[config.mk]
export PLATFORM = ihp-sg13g2
export DESIGN_NAME = sprite_compositor
export DESIGN_NICKNAME = d
export VERILOG_FILES = /design/src/rtl/sprite_pkg.sv /design/src/rtl/sprite_locator.sv /design/src/rtl/sprite_compositor.sv
export SDC_FILE = /design/constraint.sdc
export NUM_CORES = 1
export LEC_CHECK = 0
export BUFFER_PORTS_ARGS = -buffer_cell sg13g2_buf_2
export CAP_MARGIN = 20
export CORE_UTILIZATION = 55
export CTS_BUF_LIST = sg13g2_buf_8 sg13g2_buf_16
export DETAILED_ROUTE_END_ITERATION = 10
export PLACE_DENSITY = 0.76
export SYNTH_ARGS = -nofsm -noshare
export SYNTH_HDL_FRONTEND = slang
export SYNTH_SLANG_ARGS = --single-unit
[constraint.sdc]
create_clock -name clk -period 4.5 [get_ports clk]
set_input_delay 0.9 -clock clk [delete_from_list [all_inputs] [get_ports clk]]
set_output_delay 0.9 -clock clk [all_outputs]
set_load 0.01 [all_outputs]
[src/rtl/sprite_pkg.sv]
// Shared widths, colour keys and animation state codes
// for the sprite compositing path.
package sprite_pkg;

  localparam int COORD_W = 10;
  localparam int ADDR_W  = 15;
  localparam int PIXEL_W = 8;
  localparam int STATE_W = 4;

  localparam logic [PIXEL_W-1:0] TRANSPARENT_DEF = 8'hE3;
  localparam logic [PIXEL_W-1:0] BG_COLOR_DEF    = 8'h3B;

  typedef enum logic [STATE_W-1:0] {
    IDLE        = 4'd0,
    WALK        = 4'd1,
    WALKBACK    = 4'd2,
    ATTACKSTART = 4'd3,
    ATTACKEND   = 4'd4,
    ATTACKPULL  = 4'd5
  } anim_state_e;

endpackage

[src/rtl/sprite_locator.sv]
// Per-player hit test and sprite ROM address
// for the pixel currently being scanned.
module sprite_locator
  import sprite_pkg::*;
#(
  parameter int SPRITE_W = 150,
  parameter int SPRITE_H = 157
) (
  input  logic [COORD_W-1:0] px_i,
  input  logic [COORD_W-1:0] py_i,
  input  logic [COORD_W-1:0] posx_i,
  input  logic [COORD_W-1:0] posy_i,
  output logic               hit_o,
  output logic [ADDR_W-1:0]  addr_o
);

  localparam logic [COORD_W:0] W_EXT = (COORD_W+1)'(SPRITE_W);
  localparam logic [COORD_W:0] H_EXT = (COORD_W+1)'(SPRITE_H);

  logic [COORD_W:0]   x_ext;
  logic [COORD_W:0]   y_ext;
  logic [COORD_W:0]   bx_ext;
  logic [COORD_W:0]   by_ext;
  logic [COORD_W-1:0] dx;
  logic [COORD_W-1:0] dy;
  logic               hit_x;
  logic               hit_y;

  // One extra bit keeps pos+size from wrapping past the screen edge
  assign x_ext  = {1'b0, px_i};
  assign y_ext  = {1'b0, py_i};
  assign bx_ext = {1'b0, posx_i};
  assign by_ext = {1'b0, posy_i};

  assign hit_x = (x_ext >= bx_ext) && (x_ext < bx_ext + W_EXT);
  assign hit_y = (y_ext >= by_ext) && (y_ext < by_ext + H_EXT);
  assign hit_o = hit_x && hit_y;

  assign dx = px_i - posx_i;
  assign dy = py_i - posy_i;

  assign addr_o = hit_o
    ? ADDR_W'(dy) * ADDR_W'(SPRITE_W) + ADDR_W'(dx)
    : '0;

endmodule

[src/rtl/sprite_compositor.sv]
// Two-stage sprite compositor: shadowed positions, ROM fetch,
// priority/transparency merge and per-frame collision flag.
module sprite_compositor
  import sprite_pkg::*;
#(
  parameter int                 NUM_PLAYERS = 2,
  parameter int                 SPRITE_W    = 150,
  parameter int                 SPRITE_H    = 157,
  parameter int                 NUM_STATES  = 6,
  parameter logic [PIXEL_W-1:0] TRANSPARENT = TRANSPARENT_DEF,
  parameter logic [PIXEL_W-1:0] BG_COLOR    = BG_COLOR_DEF,
  localparam int TP_W = (NUM_PLAYERS > 1) ? $clog2(NUM_PLAYERS) : 1
) (
  input  logic                           clk,
  input  logic                           rst,
  input  logic                           frame_start,
  input  logic [COORD_W-1:0]             current_pixel_x,
  input  logic [COORD_W-1:0]             current_pixel_y,
  input  logic [NUM_PLAYERS*COORD_W-1:0] posx,
  input  logic [NUM_PLAYERS*COORD_W-1:0] posy,
  input  logic [NUM_PLAYERS*STATE_W-1:0] currentstate,
  output logic [NUM_PLAYERS*ADDR_W-1:0]  rom_addr,
  output logic [NUM_PLAYERS*STATE_W-1:0] rom_state,
  input  logic [NUM_PLAYERS*PIXEL_W-1:0] rom_q,
  output logic [PIXEL_W-1:0]             data,
  output logic                           visible_flag,
  output logic [TP_W-1:0]                top_player,
  output logic                           collision_frame
);

  localparam int NP = NUM_PLAYERS;

  logic [NP*COORD_W-1:0] posx_q, posx_d;
  logic [NP*COORD_W-1:0] posy_q, posy_d;
  logic [NP*STATE_W-1:0] state_q, state_d;

  logic [NP-1:0] hit;
  logic [NP-1:0] elig;
  logic [NP-1:0] hit_q, hit_d;

  logic [PIXEL_W-1:0] data_q, data_d;
  logic               vis_q, vis_d;
  logic [TP_W-1:0]    top_q, top_d;
  logic               sticky_q, sticky_d;
  logic               coll_q, coll_d;
  logic               seen;
  logic               collide;

  // The next-state shadow doubles as the bypass for the frame_start pixel
  assign posx_d  = frame_start ? posx : posx_q;
  assign posy_d  = frame_start ? posy : posy_q;
  assign state_d = frame_start ? currentstate : state_q;

  assign rom_state = state_d;

  for (genvar i = 0; i < NP; i++) begin : g_loc
    sprite_locator #(
      .SPRITE_W (SPRITE_W),
      .SPRITE_H (SPRITE_H)
    ) u_loc (
      .px_i   (current_pixel_x),
      .py_i   (current_pixel_y),
      .posx_i (posx_d[i*COORD_W +: COORD_W]),
      .posy_i (posy_d[i*COORD_W +: COORD_W]),
      .hit_o  (hit[i]),
      .addr_o (rom_addr[i*ADDR_W +: ADDR_W])
    );

    assign elig[i] =
      int'(state_d[i*STATE_W +: STATE_W]) < NUM_STATES;
  end

  assign hit_d = hit & elig;

  // Highest-index opaque player wins; a second opaque one flags a collision
  always_comb begin
    data_d  = BG_COLOR;
    vis_d   = 1'b0;
    top_d   = '0;
    seen    = 1'b0;
    collide = 1'b0;
    for (int i = 0; i < NP; i++) begin
      if (hit_q[i] &&
          rom_q[i*PIXEL_W +: PIXEL_W] != TRANSPARENT) begin
        collide = collide | seen;
        seen    = 1'b1;
        data_d  = rom_q[i*PIXEL_W +: PIXEL_W];
        vis_d   = 1'b1;
        top_d   = TP_W'(i);
      end
    end
  end

  always_comb begin
    coll_d   = coll_q;
    sticky_d = sticky_q | collide;
    if (frame_start) begin
      coll_d   = sticky_q | collide;
      sticky_d = 1'b0;
    end
  end

  always_ff @(posedge clk) begin
    if (rst) begin
      posx_q   <= '0;
      posy_q   <= '0;
      state_q  <= '0;
      hit_q    <= '0;
      data_q   <= BG_COLOR;
      vis_q    <= 1'b0;
      top_q    <= '0;
      sticky_q <= 1'b0;
      coll_q   <= 1'b0;
    end else begin
      posx_q   <= posx_d;
      posy_q   <= posy_d;
      state_q  <= state_d;
      hit_q    <= hit_d;
      data_q   <= data_d;
      vis_q    <= vis_d;
      top_q    <= top_d;
      sticky_q <= sticky_d;
      coll_q   <= coll_d;
    end
  end

  assign data            = data_q;
  assign visible_flag    = vis_q;
  assign top_player      = top_q;
  assign collision_frame = coll_q;

endmodule

==> impl_metrics.yaml, run 1 <==
status:
  status: "finished, violations left"
  violations: "max-fanout violations, negative setup slack"
placed_design:
  io_buffers: 135
  dp_cells: 2354
  placed_cell_area_um2: 24700
  dp_hpwl_mm: 44.0
  dp_slack_ns: -0.527
  place_congestion: 0.599
synthesis:
  yosys_warnings: 1
  netlist_area_um2: 20400
  ys_seq_elements: 62
  ys_seq_area_frac: 0.149
  synth_area_per_cell_um2: 11.6
  synth_cells: 1757
  synth.area.top_cells: "dfrbpq_1 15%, xnor2_1 12%, o21ai_1 7.3%, nor2_1 7.0%, a21oi_1 6.5%"
  synth_cell_types: 41
  synthFlopType: "dfrbpq_1"
  synth_largest_area_cell: "dfrbpq_1"
  netlist.area_leader.share: 0.149
sta:
  slew_viol_final: 0
  min_period_over_period: 1.10
  fin_ws_ns: -0.460
  worst_hold_slack_ns: 0.314
  drv_fanout: 1
  max_freq_mhz: 202
  grt_setup_unrepaired: "yes"
  finalCriticalPeriod_ns: 4.96
  clock_skew_ns: 0.00687
  finalSetupViolations: 30
  tightest_slew_ns: 0.300
  setup_tns_ns: -8.08
  hold_violations: 0
  relSlewSlack: 0.880
worst_setup_path:
  crit_path_frequent_cell: "buf_2"
  reg2reg_depth: 26
  cp.buffers_inverters: 10
  r2r-end: "hit_q[0]"
  rrSetupSlack_ns: 1.37
  crit_family: "buffers and inverters"
  reg2reg_from: "posy_q[1]"
  slowest_stage: "a221oi_1"
  critPathMaxFanout: 7
  worst-endpoint-required_ns: 3.60
  arrival_ns: 4.06
  critical_path_class: "input pin to output port"
  end_kind: "output port"
  start_kind: "input pin"
  critical_path.max_stage_delay_ns: 0.19
routing:
  wl_metal2_mm: 28.0
  detailroute.via_count: 15400
  dr.max_layer_used: "Metal5"
  wirelength_mm: 57.5
  route.metal3.wl_mm: 23.3
  drc: 0
  drt_iter0_drc: 1498
  viasPerCell: 6.14
  firstDrtPassIters: 5
  final_antenna_net_count: 0
  wl_per_cell_um: 23.0
  wl_metal4_mm: 6.21
die:
  start_util: 0.561
  dieWidth_um: 227
  rows: 50
  dieHeight_um: 227
  io_pins: 136
  core_um2: 36300
  die-area_um2: 51700
  well_tap_count: 0
clocking:
  cts.sink_count: 62
  cts_buffer_depth: 2
  cts-htree-levels: 4
  clk_pin_slew_worst_paths_ns: 0.03
  clk_latency_ns: 0.29
  cts_tree: "built"
  cts_buffers: 17
  holdBufCountCts: 0
  cts_root_buffer: "buf_8"
final_layout:
  fin_util: 0.750
  design_area_um2: 27200
  drive_gt1_frac: 0.165
  fin_nets: 2590
  fin_cells: 2503
  area_growth_pct: 33.7
  n_antenna_cell: 0
global_routing:
  grt_pass1_vias: 14000
  grtUsageTotal: 0.140
  grt-ovfl-total: 0
  grt_max_degree: 17
  grt_antenna_before_repair: 0
  grt_first_pass_wirelength_mm: 88.1
power:
  powerDensity_nw_per_um2: 209
  irDropWorstVdd_mv: 7.90
  p_leak_nw: 770
  p_total_mw: 5.69
worst_hold_path:
  min_to: "data[2]"
  min-delay-start: "hit_q[1]"
  hold_depth: 2
  hp-class: "flop to flop"
run:
  cap_violations: 0
## routing by layer
metal / GRT usage / vias up
Metal4: 0.0105 / 6
Metal3: 0.204 / 974
Metal5: 0 / -
Metal2: 0.362 / 6945
Metal1: - / 7445
## sequential cells by signal (all words and copies together), names as in the netlist
signal and flops:
top_player 1, state_q 8, posy_q 20, data 8
sticky_q 1, posx_q 20, collision_frame 1, hit_q 2
visible_flag 1
## synth_stat cells, types with 2 or more instances
master,instances
a22oi_1,43
a21oi_1,146
xnor2_1,165
buf_4,30
mux2_1,52
a21o_1,51
dfrbpq_1,62
buf_1,105
nor2b_1,74
nor2_2,2
and3_1,11
buf_2,70
or2_1,29
or3_1,13
and3_2,2
xor2_1,31
a221oi_1,53
nand3b_1,16
buf_8,16
nand4_1,16
and2_1,41
nand3_1,60
o21ai_1,163
nor3_2,2
inv_2,3
inv_1,42
a21o_2,3
and4_1,2
nand2_2,2
nand2b_1,32
nor4_1,17
nand2_1,136
or4_1,7
nor3_1,48
a21oi_2,10
nor2_1,197
## layout by cell type (no fill, tap or decap), drive strengths merged
cell    synthesis  layout
nor2b          75      75
nand2b         32      32
buf           222     905
xor2           31      31
a221oi         53      53
and3           13      13
and4            2       2
mux2           52      52
xnor2         165     165
nand4          16      16
nor4           18      18
tiehi           1      62
a21oi         156     156
nor2          199     199
nand3b         16      16
nor3           50      50
inv            45      47
or4             7       7
dfrbpq         62      62
or2            29      29
nand3          60      60
or3            13      13
o21ai         163     163
a22oi          43      43
a21o           54      54
nand2         138     138
and2           42      42
## where the power goes
| group | internal (mW) | switching, mW |
|---|---|---|
| Clock | 0.532 | 0.223 |
| Sequential | 0.769 | 0.00659 |
| Combinational | 2.01 | 2.14 |
## worst reg2reg max path, stage by stage, from the launching register on
cell and delay, ns:
dfrbpq_1 0.18, mux2_1 0.12, buf_2 0.09, buf_2 0.08
buf_1 0.13, or2_1 0.14, buf_1 0.10, o21ai_1 0.09
nor3_2 0.19, buf_1 0.14, o21ai_1 0.07, o21ai_1 0.05
o21ai_1 0.09, o21ai_1 0.05, a21oi_1 0.06, o21ai_1 0.09
a21oi_1 0.12, buf_1 0.10, a21oi_1 0.07, o21ai_1 0.08
a221oi_1 0.20, a21oi_1 0.09, or4_1 0.28, buf_8 0.12
buf_1 0.08, buf_1 0.07, nor4_1 0.13
## layout make-up
class | instances | area [µm²]
Clock inverter | 2 | 10.9
Sequential cell | 62 | 3040
Timing Repair Buffer | 888 | 7510
Fill cell | 1665 | 9080
Clock buffer | 17 | 749
Inverter | 45 | 254
Multi-Input combinational cell | 1427 | 15200
Tie cell | 62 | 450
## how the worst max path moves through the flow
stage / startpoint / end / slack, ns / cells past startpoint
2_1_floorplan: frame_start / rom_addr[13] / -0.15 / 25
4_1_cts: frame_start / rom_addr[13] / -0.30 / 25
6_report: frame_start / rom_addr[13] / -0.46 / 27
5_1_grt: frame_start / rom_addr[13] / -0.63 / 27
3_5_place_dp: frame_start / rom_addr[27] / -0.53 / 23
3_3_place_gp: frame_start / rom_addr[14] / -0.33 / 24
## repair_timing
action                                  in CTS  in global routing
setup buffers                               93                 60
pin swaps                                   93                125
endpoints found under the setup margin      30                 30
gates resized for setup                     98                 75
## logic make-up after synthesis
| logic type | synth area share |
|---|---|
| compound gates | 0.240 |
| simple gates | 0.302 |
| xor+xnor | 0.140 |
| mux | 0.0464 |
| flops | 0.149 |
| other cells | 0.000357 |
| buf+inv | 0.123 |
Note: power is estimated with default switching activity, not from simulation.
==> run 2: changes to the inputs <==
Settings changed: CORE_MARGIN set to 35.
==> impl_metrics.yaml, run 2 (synthesis results as in run 1) <==
worst_setup_path:
  critPathMaxFanout: 6
  reg2reg_from: "posx_q[0]"
  r2r-end: "hit_q[0]"
  end_kind: "output port"
  start_kind: "input pin"
  reg2reg_depth: 25
  critical_path_class: "input pin to output port"
  arrival_ns: 4.04
  critical_path.max_stage_delay_ns: 0.25
  worst-endpoint-required_ns: 3.60
  rrSetupSlack_ns: 1.46
  crit_family: "compound AO/OA/AOI/OAI gates"
  slowest_stage: "mux2_2"
  cp.buffers_inverters: 8
die:
  well_tap_count: 0
  dieHeight_um: 262
  core_um2: 36300
  rows: 50
  dieWidth_um: 262
  die-area_um2: 68800
  io_pins: 136
  start_util: 0.561
sta:
  drv_fanout: 1
  max_freq_mhz: 203
  min_period_over_period: 1.10
  setup_tns_ns: -10.24
  slew_viol_final: 0
  hold_violations: 0
  grt_setup_unrepaired: "yes"
  clock_skew_ns: 0.00295
  finalSetupViolations: 30
  tightest_slew_ns: 0.297
  relSlewSlack: 0.882
  finalCriticalPeriod_ns: 4.94
  fin_ws_ns: -0.438
  worst_hold_slack_ns: 0.315
global_routing:
  grt_antenna_before_repair: 0
  grt_first_pass_wirelength_mm: 90.0
  grtUsageTotal: 0.107
  grt_pass1_vias: 14000
  grt-ovfl-total: 0
  grt_max_degree: 17
run:
  cap_violations: 0
final_layout:
  layout_common_cells: "607 x buf_1, 245 x buf_2, 176 x nor2_1"
  area_growth_pct: 33.5
  drive_gt1_frac: 0.161
  reg_top3: "posx_q x20, posy_q x20"
  fin_nets: 2589
  design_area_um2: 27200
  n_antenna_cell: 0
  fin_util: 0.749
  final_common_cell: "buf_1"
  fin_cells: 2502
routing:
  viasPerCell: 6.15
  drt_iter0_drc: 1290
  wl_per_cell_um: 24.0
  drc: 0
  detailroute.via_count: 15400
  wirelength_mm: 60.2
  firstDrtPassIters: 5
  final_antenna_net_count: 0
power:
  irDropWorstVdd_mv: 11.5
  p_leak_nw: 780
  powerDensity_nw_per_um2: 203
  p_total_mw: 5.53
clocking:
  cts.sink_count: 62
  cts-htree-levels: 4
  cts_buffers: 17
  clk_pin_slew_worst_paths_ns: 0.03
  clk_latency_ns: 0.30
  cts_root_buffer: "buf_8"
  cts_tree: "built"
  cts_buffer_depth: 2
  holdBufCountCts: 0
worst_hold_path:
  min-delay-start: "hit_q[1]"
  min_to: "data[2]"
  hold_depth: 2
  hp-class: "flop to flop"
placed_design:
  place_congestion: 0.569
  placed_cell_area_um2: 24500
  dp_cells: 2342
  io_buffers: 135
  dp_slack_ns: -0.489
  dp_hpwl_mm: 45.9
status:
  status: "finished, violations left"
  violations: "max-fanout violations, negative setup slack"
run 2: cell types whose count changed in the layout (fill, tap and decap cells not counted), sizes merged:
cell,change
buf,-1
run 2: final cells by class:
cell class,count,area (µm²)
sequential,62,3040
fill,1613,9120
timing repair buffer,887,7510
tie,62,450
clock inverter,2,10.9
inverter,45,252
clock buffer,17,749
multi-input combinational,1427,15200
run 2: where the power goes:
group	internal (mW)	switching, mW
Clock	0.533	0.231
Sequential	0.769	0.00677
Combinational	1.91	2.08
Total	3.21	2.32
run 2: worst register-to-register path, delay by kind of cell (launching register included):
kind	cells	stage delay, ns
compound gates	9	1.04
buf+inv	9	0.84
simple gates	6	0.72
flops	1	0.17
mux	1	0.14
run 2: worst max-delay path by stage:
| stage | startpoint | slack [ns] | to | cells after the start |
|---|---|---|---|---|
| 2_1_floorplan | frame_start | -0.15 | rom_addr[13] | 25 |
| 3_3_place_gp | frame_start | -0.28 | rom_addr[25] | 26 |
| 3_5_place_dp | frame_start | -0.49 | rom_addr[14] | 22 |
| 4_1_cts | frame_start | -0.29 | rom_addr[14] | 22 |
| 5_1_grt | frame_start | -0.65 | rom_addr[14] | 27 |
| 6_report | frame_start | -0.44 | rom_addr[14] | 26 |
run 2: timing repair:
item                       4_1_cts  5_1_grt
setup endpoints to repair       30       30
setup buffers                   88       60
resized for setup              108       50
pin swaps                      114      111
run 2: routing by layer:
metal	track usage	vias to the layer above	wire, µm
Metal1	-	7456	-
Metal2	0.270	6895	29000
Metal3	0.163	1006	25000
Metal4	0.00745	19	5980
Metal5	0	-	120
==> run 3: changes to the inputs <==
--- a/config.mk
+++ b/config.mk
@@ -9,3 +9,2 @@
 export CAP_MARGIN = 20
-export CORE_MARGIN = 35
 export CORE_UTILIZATION = 55
@@ -13,3 +12,3 @@
 export DETAILED_ROUTE_END_ITERATION = 10
-export PLACE_DENSITY = 0.76
+export PLACE_DENSITY = 0.73
 export SYNTH_ARGS = -nofsm -noshare
==> constraint.sdc (replaced) <==
create_clock -name clk -period 6.1 [get_ports clk]
set_input_delay 0.61 -clock clk [delete_from_list [all_inputs] [get_ports clk]]
set_output_delay 0.61 -clock clk [all_outputs]
set_load 0.01 [all_outputs]
==> impl_metrics.yaml, run 3 (synthesis results as in run 1) <==
global_routing:
  grt_antenna_before_repair: 0
  grtUsageTotal: 0.115
  grt-ovfl-total: 0
  grt_pass1_vias: 11700
  grt_first_pass_wirelength_mm: 71.7
  grt_max_degree: 17
placed_design:
  placed_cell_area_um2: 20500
  dp_hpwl_mm: 37.5
  dp_cells: 1838
  io_buffers: 135
  place_congestion: 0.591
  dp_slack_ns: 1.01
power:
  irDropWorstVdd_mv: 6.37
  p_leak_nw: 1030
  powerDensity_nw_per_um2: 154
final_layout:
  drive_gt1_frac: 0.0964
  filler_cell_count: 2091
  design_area_um2: 21300
  final_common_cell: "nor2_1"
  area_growth_pct: 4.66
  reg_top3: "posx_q x20, posy_q x20"
  layout_common_cells: "197 x nor2_1, 165 x xnor2_1, 163 x o21ai_1"
  fin_nets: 1944
  multiInputGateArea_um2: 14800
  n_antenna_cell: 0
  fin_cells: 1857
  seqCellArea_um2: 3040
sta:
  grt_setup_unrepaired: "no"
  setup_tns_ns: 0
  fin_ws_ns: 0.948
  slew_viol_final: 0
  relSlewSlack: 0.819
  tightest_slew_ns: 0.455
  drv_fanout: 1
  finalCriticalPeriod_ns: 5.15
  worst_hold_slack_ns: 0.310
  max_freq_mhz: 194
  clock_skew_ns: 0.0142
  hold_violations: 0
  min_period_over_period: 0.845
  finalSetupViolations: 0
clocking:
  clk_pin_slew_worst_paths_ns: 0.03
  cts_buffer_depth: 2
  clk_latency_ns: 0.30
  cts_root_buffer: "buf_8"
  ctsResizeCount: 0
  holdBufCountCts: 0
  cts_tree: "built"
  cts-htree-levels: 4
  cts_buffers: 17
  cts.sink_count: 62
  cts_setup_buffers: 0
worst_setup_path:
  slowest_stage: "a21oi_1"
  reg2reg_from: "posx_q[12]"
  critPathMaxFanout: 8
  crit_start: "frame_start"
  reg2reg_depth: 20
  path_depth: 23
  worst-endpoint-required_ns: 5.49
  crit_end: "rom_addr[13]"
  crit_path_frequent_cell: "a221oi_1"
  critical_path_class: "input pin to output port"
  crit_family: "compound AO/OA/AOI/OAI gates"
  cp.buffers_inverters: 5
  rrSetupSlack_ns: 3.06
  r2r-end: "hit_q[1]"
  critical_path.max_stage_delay_ns: 0.31
  arrival_ns: 4.54
  end_kind: "output port"
  start_kind: "input pin"
  path_cells: "buf_2 -> buf_1 -> mux2_1 -> a22oi_1 -> buf_1 -> nand3_1 -> o21ai_1 -> xnor2_1 -> buf_1 -> nand2_2 -> a21oi_1 -> o21ai_1 -> a221oi_1 -> a22oi_1 -> a221oi_1 -> a221oi_1 -> a21o_2 -> a21o_1 -> mux2_1 -> a221oi_1 -> xnor2_1 -> nor2_1 -> buf_2"
routing:
  wl_per_cell_um: 24.7
  drc: 0
  final_antenna_net_count: 0
  drt_iter0_drc: 894
  wirelength_mm: 45.8
  firstDrtPassIters: 5
  viasPerCell: 6.52
  detailroute.via_count: 12100
die:
  core_um2: 36300
  die-area_um2: 51700
  dieHeight_um: 227
  rows: 50
  io_pins: 136
  dieWidth_um: 227
  start_util: 0.561
  well_tap_count: 0
status:
  status: "finished, violations left"
  violations: "max-fanout violations"
run:
  cap_violations: 0
worst_hold_path:
  hp-class: "flop to flop"
[run 3: cell types whose count changed in the layout (fill, tap and decap cells not counted), moves of 7 or more]
cell / before / now
nand2_1: 127 / 136
nor2_2: 23 / 2
nor2_1: 176 / 197
a21oi_2: 31 / 10
a21oi_1: 125 / 146
buf_4: 11 / 0
buf_16: 23 / 16
nor3_2: 11 / 2
buf_8: 18 / 1
nor3_1: 39 / 48
buf_2: 245 / 135
buf_1: 607 / 107
nand2_2: 11 / 2
[run 3: per-stage QoR]
step	total power, mW	util
4_1_cts	3.26	0.587
6_report	3.27	0.587
3_5_place_dp	2.67	0.566
3_3_place_gp	2.64	0.566
2_1_floorplan	2.44	-
5_1_grt	3.51	0.587
[run 3: where the power goes]
group          switching (mW)  internal (mW)
registers             0.00450          0.568
clock network           0.164          0.393
logic                    1.21          0.936
total                    1.38           1.90
[run 3: area by class of cell]
cell class,instances,area share
Clock inverter,2,0.000511
Inverter,45,0.0118
Timing Repair Buffer,242,0.0939
Sequential cell,62,0.143
Multi-Input combinational cell,1427,0.695
Clock buffer,17,0.0352
Tie cell,62,0.0211
[run 3: metal layers]
metal   routed length, µm  track usage
Metal2              22000        0.275
Metal5                 27            0
Metal4               2640      0.00245
Metal3              21200        0.192
[run 3: worst min path at each step]
| stage | slack [ns] | depth (start not counted) | from | endpoint |
|---|---|---|---|---|
| after floorplan | 0.28 | 2 | hit_q[1] | data[2] |
| after global placement | 0.30 | 2 | hit_q[1] | data[2] |
| after detailed placement | 0.30 | 2 | hit_q[1] | data[2] |
| after CTS | 0.31 | 2 | hit_q[1] | data[2] |
| after global routing | 0.33 | 2 | hit_q[1] | data[2] |
| final | 0.31 | 2 | hit_q[1] | data[2] |
[run 3: worst min-delay path, stage by stage, from the launching register on]
cell and delay (ns):
dfrbpq_1 0.18, nand2_1 0.04, a21oi_1 0.05
